==> src/rtl/dma_priority_resolver.sv <==
// N-channel DMA request qualifier, fixed/rotating priority arbiter and HRQ/HLDA grant sequencer.
// Optional software request register is built only when DMA_SWREQ_EN is defined.
module dma_priority_resolver #(
  parameter  int NUM_CH = 4,
  localparam int CH_W   = $clog2(NUM_CH)
) (
  input  logic              CLK,
  input  logic              RESET,
  input  logic [NUM_CH-1:0] DREQ,
  input  logic [NUM_CH-1:0] mask,
  input  logic              dreq_active_low,
  input  logic              dack_active_high,
  input  logic              rotate_en,
  input  logic              ctrl_disable,
  input  logic              hlda,
  input  logic              xfer_done,
  input  logic              sw_req_wr,
  input  logic [CH_W-1:0]   sw_req_ch,
  input  logic              sw_req_val,
  output logic              hrq,
  output logic [NUM_CH-1:0] VALID_DREQ,
  output logic              validDACK,
  output logic [NUM_CH-1:0] DACK,
  output logic [CH_W-1:0]   active_ch
);

  typedef enum logic [1:0] {IDLE, REQ, GRANT} state_t;

  state_t              state;
  logic [NUM_CH-1:0]   eff;
  logic [NUM_CH-1:0]   req_q;
  logic [NUM_CH-1:0]   sw_req;
  logic [NUM_CH-1:0]   grant_nxt;
  logic [CH_W-1:0]     prio_ptr;
  logic [CH_W-1:0]     ptr_rot;
  logic [CH_W-1:0]     win_ch;
  logic [CH_W-1:0]     scan_ch;
  logic                win_vld;
  logic                served;

  function automatic logic [CH_W-1:0] wrap_add(input logic [CH_W-1:0] base, input int k);
    int s;
    s = int'(base) + k;
    if (s >= NUM_CH) s = s - NUM_CH;
    return CH_W'(s);
  endfunction

  for (genvar i = 0; i < NUM_CH; i++) begin : g_ch
    assign eff[i] = (((DREQ[i] ^ dreq_active_low) & ~mask[i]) | sw_req[i]) & ~ctrl_disable;
  end

  // Served channel drops to lowest priority after a completed transfer.
  assign served  = (state == GRANT) && xfer_done;
  assign ptr_rot = (active_ch == CH_W'(NUM_CH - 1)) ? '0 : active_ch + CH_W'(1);

`ifdef DMA_SWREQ_EN
  always_ff @(posedge CLK) begin
    if (!RESET) begin
      sw_req <= '0;
    end else begin
      if (served) sw_req[active_ch] <= 1'b0;
      // Later assignment lets a same-cycle write beat the auto-clear.
      if (sw_req_wr && ({1'b0, sw_req_ch} < (CH_W + 1)'(NUM_CH)))
        sw_req[sw_req_ch] <= sw_req_val;
    end
  end
`else
  assign sw_req = '0;
  wire unused_sw = ^{sw_req_wr, sw_req_ch, sw_req_val};
`endif

  always_comb begin
    win_ch  = '0;
    win_vld = 1'b0;
    scan_ch = '0;
    for (int k = 0; k < NUM_CH; k++) begin
      scan_ch = wrap_add(prio_ptr, k);
      if (!win_vld && req_q[scan_ch]) begin
        win_vld = 1'b1;
        win_ch  = scan_ch;
      end
    end
  end

  always_comb begin
    grant_nxt = '0;
    case (state)
      REQ:     if (win_vld && hlda) grant_nxt[win_ch] = 1'b1;
      GRANT:   if (!xfer_done && hlda) grant_nxt = VALID_DREQ;
      default: grant_nxt = '0;
    endcase
  end

  always_ff @(posedge CLK) begin
    if (!RESET) begin
      state      <= IDLE;
      hrq        <= 1'b0;
      VALID_DREQ <= '0;
      validDACK  <= 1'b0;
      active_ch  <= '0;
      prio_ptr   <= '0;
      req_q      <= '0;
      DACK       <= {NUM_CH{~dack_active_high}};
    end else begin
      req_q      <= eff;
      VALID_DREQ <= grant_nxt;
      DACK       <= grant_nxt ^ {NUM_CH{~dack_active_high}};
      if (!rotate_en)  prio_ptr <= '0;
      else if (served) prio_ptr <= ptr_rot;
      case (state)
        IDLE: if (win_vld) begin
          state <= REQ;
          hrq   <= 1'b1;
        end
        REQ: if (!win_vld) begin
          state <= IDLE;
          hrq   <= 1'b0;
        end else if (hlda) begin
          state     <= GRANT;
          validDACK <= 1'b1;
          active_ch <= win_ch;
        end
        // Completion and HLDA abort share the drop; only completion rotates.
        GRANT: if (xfer_done || !hlda) begin
          state     <= IDLE;
          hrq       <= 1'b0;
          validDACK <= 1'b0;
          active_ch <= '0;
        end
        default: begin
          state <= IDLE;
          hrq   <= 1'b0;
        end
      endcase
    end
  end

endmodule
==> config.mk <==
export PLATFORM = ihp-sg13g2
export DESIGN_NAME = dma_priority_resolver
export DESIGN_NICKNAME = d
export VERILOG_FILES = /design/src/rtl/dma_priority_resolver.sv
export SDC_FILE = /design/constraint.sdc
export NUM_CORES = 1
export LEC_CHECK = 0
export ABC_AREA = 1
export BUFFER_PORTS_ARGS = -buffer_cell sg13g2_buf_2
export CAP_MARGIN = 40
export CORE_UTILIZATION = 40
export DETAILED_ROUTE_END_ITERATION = 12
export GPL_ROUTABILITY_DRIVEN = 0
export MAX_ROUTING_LAYER = Metal4
export PLACE_DENSITY = 0.69
export SLEW_MARGIN = 20
export SYNTH_ARGS = -nofsm -noshare
export SYNTH_HDL_FRONTEND = slang
export SYNTH_SLANG_ARGS = --single-unit
export TNS_END_PERCENT = 100
==> constraint.sdc <==
create_clock -name CLK -period 1.53 [get_ports CLK]
set_input_delay 0.0765 -clock CLK [delete_from_list [all_inputs] [get_ports CLK]]
set_output_delay 0.0765 -clock CLK [all_outputs]
set_load 0.005 [all_outputs]
-- Yosys cells after proc, flatten, opt, wreduce, memory -nomap -nowiden
Index checks and enable logic that the tools add are counted.
W data, S select, Z words.
- bits in registers: 20
- input bits: 20
- output and inout bits: 12
- word-level logic and storage cells: 115
- add/sub/neg operators: 8
- magnitude comparators: 10
- equality and inequality tests: 9
- multiplexer cells: 42
- bitwise operators: 19
- reduce and logical (&&, ||, !) cells: 19
- operators with widths (cell ; number):
    $mux W2 ; 15
    $lt A2 B3 Y1 const B ; 5
    $mux W1 ; 14
    $mux W4 ; 3
    $ge A3 B3 Y1 const B ; 3
    $and A1 B1 Y1 ; 8
    $bmux W1 S2 ; 4
    $ne A2 B2 Y1 const B ; 4
    $pmux W4 S2 ; 1
    $sub A2 B1 Y2 const B ; 4
    $logic_and A1 B1 Y1 ; 7
    $add A2 B2 Y3 const B ; 2
    $not A1 Y1 ; 6
    $pmux W2 S3 ; 1
    $reduce_and A3 Y1 ; 2
    $logic_not A1 Y1 ; 5
    $eq A2 B2 Y1 const B ; 2
    $pmux W2 S2 ; 1
    $reduce_and A4 Y1 ; 1
    $xor A1 B1 Y1 ; 4
    $xor A4 B4 Y4 ; 1
    $add A2 B1 Y3 const B ; 1
    $ge A2 B3 Y1 const B ; 1
    $ne A3 B3 Y1 const B ; 1
    other kinds (11) ; 11

-- Logic depth before layout (Yosys ltp)
Gate-level depths: netlist of the first run.
- word-level depth: 22
- mapped depth: 15

-- Least setup slack after synthesis of the first run
Ideal clock, no wire load.
- kind: reg-to-reg
- start: reg prio_ptr[0]
- end: reg DACK[3]
- setup time: 119 ps
- arrival time: 1020 ps
- data required time: 1411 ps
- slack: 391 ps
- cell stages (with the launch flop): 15
- path buffers: 1
- period minus slack after synthesis: 1139 ps
- path through: dfrbpq_1 buf_16 nand2_2 nand2_2 inv_1 nand2_1 nand3_1 nor2_2 nor2_1 nor2_2 nand2_1 nand2_2 nand2_2 nand2_1 nand2_1
- longest elaborated chain between the ends: 22
- elaborated cells on any way between the ends: 47
- RTL lines (what ; line ; source):
    start: declaration ; 34 ; logic [CH_W-1:0] prio_ptr;
    start signal: assignment ; 109 ; else if (served) prio_ptr <= ptr_rot;
    parallel branches: the longest is 18 deep, another holds $add A2 B1 Y3 ; - ;
    $mux W4 (*) ; 88 ; REQ: if (win_vld && hlda) grant_nxt[win_ch] = 1'b1;
    $pmux W4 S2 (*) ; 87 ; case (state)
    $xor A4 B4 Y4 (*) ; 107 ; DACK <= grant_nxt ^ {NUM_CH{~dack_active_high}};
    $mux W4 (*) ; 95 ; if (!RESET) begin
    end signal: assignment ; 103 ; DACK <= {NUM_CH{~dack_active_high}};
    end signal: assignment ; 107 ;
    end: declaration ; 23 ; output logic [NUM_CH-1:0] DACK,
Every way passes the cells marked *. The select of a mux whose other input is x is not followed.
A chain may end at the register's enable or synchronous reset.

-- Final worst setup path of the first run
- start: reg prio_ptr[0]
- end: reg DACK[2]
Same word-level chain as after synthesis.

==> qor.yml, run 1 <==
sta:
  tightest_slew_ps: 352
  finalCritPeriodShare_pct: 86.1
  slew_headroom_pct: 85.9
  holdWs_ps: 9.91
  finalClockSkew_ps: 3.56
  drv_slew: 0
  max_freq_mhz: 759
  setup-violations-final: 0
  finalWorstSetupSlack_ps: 213
  rsz0062_at_grt: "false"
  setup_tns_ps: 0
  hold_viol: 0
  drv_fanout: 0
  period_needed_ps: 1320
routing:
  drt-vias-per-instance: 4.77
  wirelength_um: 3730
  route.vias.total: 1082
  initialDrtViolationCount: 65
  drc_errors: 0
  wire_per_inst_um: 16.4
  ant_nets: 0
  first_pass_iters: 4
floorplan:
  start_util_pct: 42.4
  core_area_mm2: 0.00541
  dieArea_mm2: 0.0123
  ioPinCount: 32
  std_cell_rows: 19
  taps: 0
  die_x_um: 111
  die_h_um: 111
critical_path:
  crit_chain: "buf_4 -> buf_1 -> xor2_1 -> nand2_1 -> nand3_1 -> nand2_1 -> nand2_1 -> nand2_1 -> nor2_2 -> nand2_1 -> nand2_2 -> nand3_1 -> nand2_1"
  cp.required_ps: 1590
  max_stage_delay_ps: 190
  critPathTopFamily: "simple AND/OR/NAND/NOR gates"
  critPathMostFrequentCell: "nand2_1"
  crit_buf_inv: 2
  path_max_fanout: 8
  cp_num_cells: 13
  path_class: "reg -> reg"
  cp_data_arrival_time_ps: 1380
  crit_path_end_kind: "flop"
  critPathLaunchType: "flop"
  cpMaxStageDelayCell: "dfrbpq_1"
  rr_worst_depth: 13
logic_synthesis:
  ys_ff_latch: 20
  synthTopCellsByArea: "dfrbpq_1 (43%), nand2_1 (17%), nand2_2 (6.2%)"
  yosysWarnings: 1
  yosys.area_share.simple_pct: 39.1
  muxShareOfSynthArea_pct: 0
  synth.cell_area_mm2: 0.00229
  syn_area_per_cell_um2: 13.2
  synth_cell_types: 22
  synth_compound_area_share_pct: 5.30
  syn_inst: 174
  yosysSeqAreaShare_pct: 42.7
  synth_comb_area_leader: "simple AND/OR/NAND/NOR gates"
  netlist.top_cell.by_area: "dfrbpq_1"
  synthXorXnorAreaFrac_pct: 4.43
  yosysTopAreaCellShare_pct: 42.7
global_routing:
  grt_pass1_vias: 1125
  globalRouteTotalUtil_pct: 6.12
  grt_max_degree: 9
  grt_first_pass_wirelength_um: 6180
  grt-ovfl-total: 0
  grt_antenna_before_repair: 0
clocking:
  clk_latency_ps: 180
  path_clk_slew_ps: 40
  numCtsBuffers: 5
  cts_setup_buffers: 0
  cts_root_buffer: "buf_4"
  clock_sinks: 20
  tritoncts: "built"
  cts.hold.buffers_added: 0
  cts_max_level: 2
  cts_buffer_depth: 2
  cts.repair.resized: 0
place:
  place_hpwl_um: 3080
  dp_cells: 222
  preCtsSetupSlack_ps: 230
  io_buffers: 27
power:
  power.density_mw_per_mm2: 380
  ir_drop_mv: 3.40
  leakage_nw: 172
final_layout:
  drive_gt1_share_pct: 23.8
  areaGrowthSynthToFinish_pct: 19.1
  layout.cells.non_filler: 227
  n_antenna_cell: 0
  nets: 249
status:
  outcome: "finished clean"
worst_hold_path:
  hold_path.class: "in -> reg"
  holdPathStages: 2
flow_run:
  drv_cap: 0
[synth_stat cells]
cell       n
a21o_1     1
nor2b_2    1
buf_2      1
nor3_1     2
nand2_2   13
o21ai_1    3
dfrbpq_1  20
nand4_1    1
nand2_1   55
tiehi      1
xnor2_1    5
nor2b_1    1
nor2_2     5
inv_2      1
xor2_1     2
a21oi_1    9
inv_1     23
nor4_1     4
nor2_1    15
nor3_2     1
buf_16     1
nand3_1    9
[state kept, by name, indices dropped and copies added, names as in the netlist]
signal	cells
hrq	1
state	2
DACK	4
validDACK	1
req_q	4
prio_ptr	2
active_ch	2
VALID_DREQ	4
[routing by layer]
| metal | vias to the layer above | share of wire [%] | wire (um) | GRT usage, % |
|---|---|---|---|---|
| Metal5 | - | 0 | 0 | - |
| Metal4 | 0 | 0.67 | 25 | 0 |
| Metal3 | 5 | 39 | 1450 | 6.51 |
| Metal2 | 436 | 60 | 2250 | 11.7 |
| Metal1 | 641 | - | - | - |
[final cells by class]
class,count,area [um2]
multi-input combinational,127,1120
fill,356,2680
inverter,24,132
timing repair buffer,31,281
sequential,20,980
clock buffer,5,72.6
tie,20,145
[metrics by stage]
step | instance area [um2] | total power, mW | util [%]
floorplan | 2430 | 0.786 | -
global placement | 2660 | 0.818 | 49.1
detailed placement | 2660 | 0.819 | 49.1
CTS | 2730 | 1.05 | 50.5
global route | 2730 | 1.08 | 50.5
finish | 2730 | 1.04 | 50.5
[power breakdown]
group / total [mW] / switching (mW) / internal (mW)
Clock: 0.227 / 0.107 / 0.120
Combinational: 0.0879 / 0.0520 / 0.0358
Sequential: 0.724 / 0.00394 / 0.720
[path summary, 6_finish.rpt]
check / slack (ps) / from / end
setup / recovery: 210 / prio_ptr[0] / DACK[2]
hold / removal: 10 / mask[2] / req_q[2]
setup reg to reg: 210 / prio_ptr[0] / DACK[2]
hold reg to reg: 300 / hrq / hrq
[cells by family after synthesis]
| kind of cell | after synthesis |
|---|---|
| AO/OA/AOI/OAI | 13 |
| XOR/XNOR | 7 |
| buffers and inverters | 26 |
| flip-flops | 20 |
| other | 1 |
| AND/OR/NAND/NOR | 107 |
[cells in the final DEF (no fill, tap or decap)]
| cell | synthesis | routed |
|---|---|---|
| nand2_1 | 55 | 55 |
| buf_2 | 1 | 27 |
| inv_1 | 23 | 23 |
| dfrbpq_1 | 20 | 20 |
| tiehi | 1 | 20 |
| nor2_1 | 15 | 15 |
| nand2_2 | 13 | 13 |
| nand3_1 | 9 | 9 |
| a21oi_1 | 9 | 9 |
| buf_4 | 0 | 6 |
| nor2_2 | 5 | 5 |
| xnor2_1 | 5 | 5 |
| nor4_1 | 4 | 4 |
| o21ai_1 | 3 | 3 |
| buf_1 | 0 | 3 |
| xor2_1 | 2 | 2 |
| nor3_1 | 2 | 2 |
| inv_2 | 1 | 1 |
| nand4_1 | 1 | 1 |
| nor2b_1 | 1 | 1 |
| nor3_2 | 1 | 1 |
| nor2b_2 | 1 | 1 |
| a21o_1 | 1 | 1 |
(Power assumes the default switching activity.)
==> run 2, diff against run 1 <==
CORE_MARGIN = 24   (was default)
CORE_UTILIZATION = 49   (was 40)
PLACE_DENSITY = 0.81   (was 0.69)
==> qor.yml, run 2 (same netlist as run 1, synthesis figures left out) <==
critical_path:
  critPathLaunch: "prio_ptr[0]"
  reg2reg_slack_ps: 180  # -30 ps
  r2r-end: "DACK[0]"
  crit_end: "DACK[0]"
  crit_path_end_kind: "flop"
  critPathMostFrequentCell: "nand2_1"
  rr_worst_depth: 14  # +1
  max_stage_delay_ps: 220  # +30 ps
  crit_chain: "buf_4 -> xnor2_1 -> nand2_2 -> nand3_1 -> buf_1 -> nand2_1 -> nand2_1 -> nand2_1 -> nor2_2 -> nand2_1 -> nand2_2 -> nand2_2 -> nand2_1 -> nand2_1"
  path_class: "reg -> reg"
  cp.required_ps: 1620  # +30 ps
  cp_data_arrival_time_ps: 1440  # +60 ps
  r2r_start: "prio_ptr[0]"
  critPathLaunchType: "flop"
  path_max_fanout: 8  # unchanged
  cpMaxStageDelayCell: "dfrbpq_2"
sta:
  setup_tns_ps: 0  # unchanged
  rsz0062_at_grt: "false"
  finalClockSkew_ps: 6.10  # +2.55 ps
  max_freq_mhz: 741  # -2.4%
  drv_slew: 0  # unchanged
  drv_fanout: 0  # unchanged
  tightest_slew_ps: 340  # -12.7 ps
  period_needed_ps: 1350  # +32.1 ps
  hold_viol: 0  # unchanged
  setup-violations-final: 0  # unchanged
  slew_headroom_pct: 86.4  # +0.50 points
  finalCritPeriodShare_pct: 88.2  # +2.1 points
clocking:
  cts_root_buffer: "buf_2"
  numCtsBuffers: 5  # unchanged
  tritoncts: "built"
  cts_max_level: 2  # unchanged
  path_clk_slew_ps: 60  # +20 ps
  clock_sinks: 20  # unchanged
  clk_latency_ps: 190  # about the same
  cts_buffer_depth: 2  # unchanged
final_layout:
  seq_area_um2: 982  # +0.19%
  layout_common_cells: "nand2_1 (55), buf_2 (32), inv_1 (23)"
  final_area_mm2: 0.00277  # +1.5%
  multi_input_area_mm2: 0.00112  # unchanged
  nets: 253  # +1.6%
  postLayoutCoreUtil_pct: 63.3  # +13 points
  nFillCells: 251  # -29%
  reg_top3: "DACK: 4 flops, VALID_DREQ: 4 flops, req_q: 4 flops"
  areaGrowthSynthToFinish_pct: 20.8
  final_common_cell: "nand2_1"
  n_antenna_cell: 0  # unchanged
  drive_gt1_share_pct: 23.8  # about the same
  layout.cells.non_filler: 231  # +1.8%
power:
  pwr-share-seq_pct: 72.8  # +3.1 points
  p_sw_mw: 0.166  # +2.0%
  leakage_nw: 109  # -37%
  power.density_mw_per_mm2: 357  # -6.1%
  ir_drop_mv: 4.47  # +31%
  p_int_mw: 0.823  # -6.0%
  pwr-share-clk_pct: 17.4  # -4.5 points
  p_sw_share_pct: 16.8  # +1.1 points
  pwr-share-comb_pct: 9.8  # +1.3 points
floorplan:
  die_x_um: 116  # +5.1%
  core_area_mm2: 0.00438  # -19%
  std_cell_rows: 17  # -2
  start_util_pct: 52.4  # +10 points
  taps: 0  # unchanged
  ioPinCount: 32  # unchanged
  die_h_um: 116  # +5.1%
  dieArea_mm2: 0.0136  # +11%
routing:
  drc_errors: 0  # unchanged
  wire_per_inst_um: 18.3  # +11%
  initialDrtViolationCount: 57  # -12%
  wirelength_um: 4220  # +13%
  route.vias.total: 1142  # +5.5%
  drt-vias-per-instance: 4.94  # +3.7%
  first_pass_iters: 4  # unchanged
  ant_nets: 0  # unchanged
global_routing:
  grt_pass1_vias: 1212  # +7.7%
  globalRouteTotalUtil_pct: 6.43  # +0.31 points
  grt_first_pass_wirelength_um: 7110  # +15%
  grt_antenna_before_repair: 0  # unchanged
  grt-ovfl-total: 0  # unchanged
  grt_max_degree: 9  # unchanged
place:
  dp_cells: 221  # -0.45%
  io_buffers: 27  # unchanged
  place_hpwl_um: 3400  # +10%
  postPlaceCellArea_mm2: 0.00265  # -0.48%
flow_run:
  drv_cap: 0  # unchanged
status:
  outcome: "finished clean"
worst_hold_path:
  hold_path.class: "in -> reg"
-- run 2: changes by cell type in the layout (fill, tap and decap cells not counted), sizes merged --
cell and delta:
dlygate4sd3 +4
-- run 2: layout make-up --
cell class | instances | area share [%]
Multi-Input combinational cell | 127 | 40.4
Tie cell | 20 | 5.24
Clock buffer | 5 | 1.64
Sequential cell | 20 | 35.4
Inverter | 24 | 4.78
Timing Repair Buffer | 35 | 12.5
-- run 2: worst min-delay path by stage --
stage                       startpoint  cells past startpoint       end  slack (ps)
after CTS                 ctrl_disable                      2  req_q[0]           8
final                     ctrl_disable                      2  req_q[0]          30
after global routing      ctrl_disable                      2  req_q[0]           4
after detailed placement       mask[0]                      2  req_q[0]         200
after floorplan                mask[0]                      1  req_q[0]         140
after global placement         mask[1]                      2  req_q[1]         200
-- run 2: layer usage --
layer	part of all wire, %	wire length (um)	global-route usage [%]
Metal2	62	2600	13.2
Metal3	36	1530	6.14
Metal4	2.1	90	0
Metal5	0	0	-
-- run 2: power groups by stage --
stage	combinational [mW]	clock (mW)	sequential (mW)
after floorplan	0.0543	0	0.732
after global routing	0.112	0.197	0.720
after CTS	0.0953	0.181	0.720
after detailed placement	0.0886	0	0.732
after global placement	0.0869	0	0.732
final	0.0969	0.172	0.721
-- run 2: what timing repair did --
item | CTS | global route
setup buffers | 0 | 1
hold buffers | 4 | 0
setup endpoints to repair | 0 | 6
gates resized for setup | 0 | 2
hold endpoints to repair | 4 | 0
-- run 2: metrics by stage --
step | setup WS, ps | hold WS [ps] | power, mW
4_1_cts | 169 | 8.20 | 0.996
3_5_place_dp | 191 | 198 | 0.821
6_report | 181 | 31.1 | 0.990
5_1_grt | 34.1 | 4.12 | 1.03
3_3_place_gp | 201 | 199 | 0.818
2_1_floorplan | 391 | 137 | 0.786
-- run 2: worst max-delay path: cells and delay by family (launching register included) --
kind,cells,cell delay (ps)
simple gates,11,670
flops,1,220
buf+inv,2,210
xor+xnor,1,140
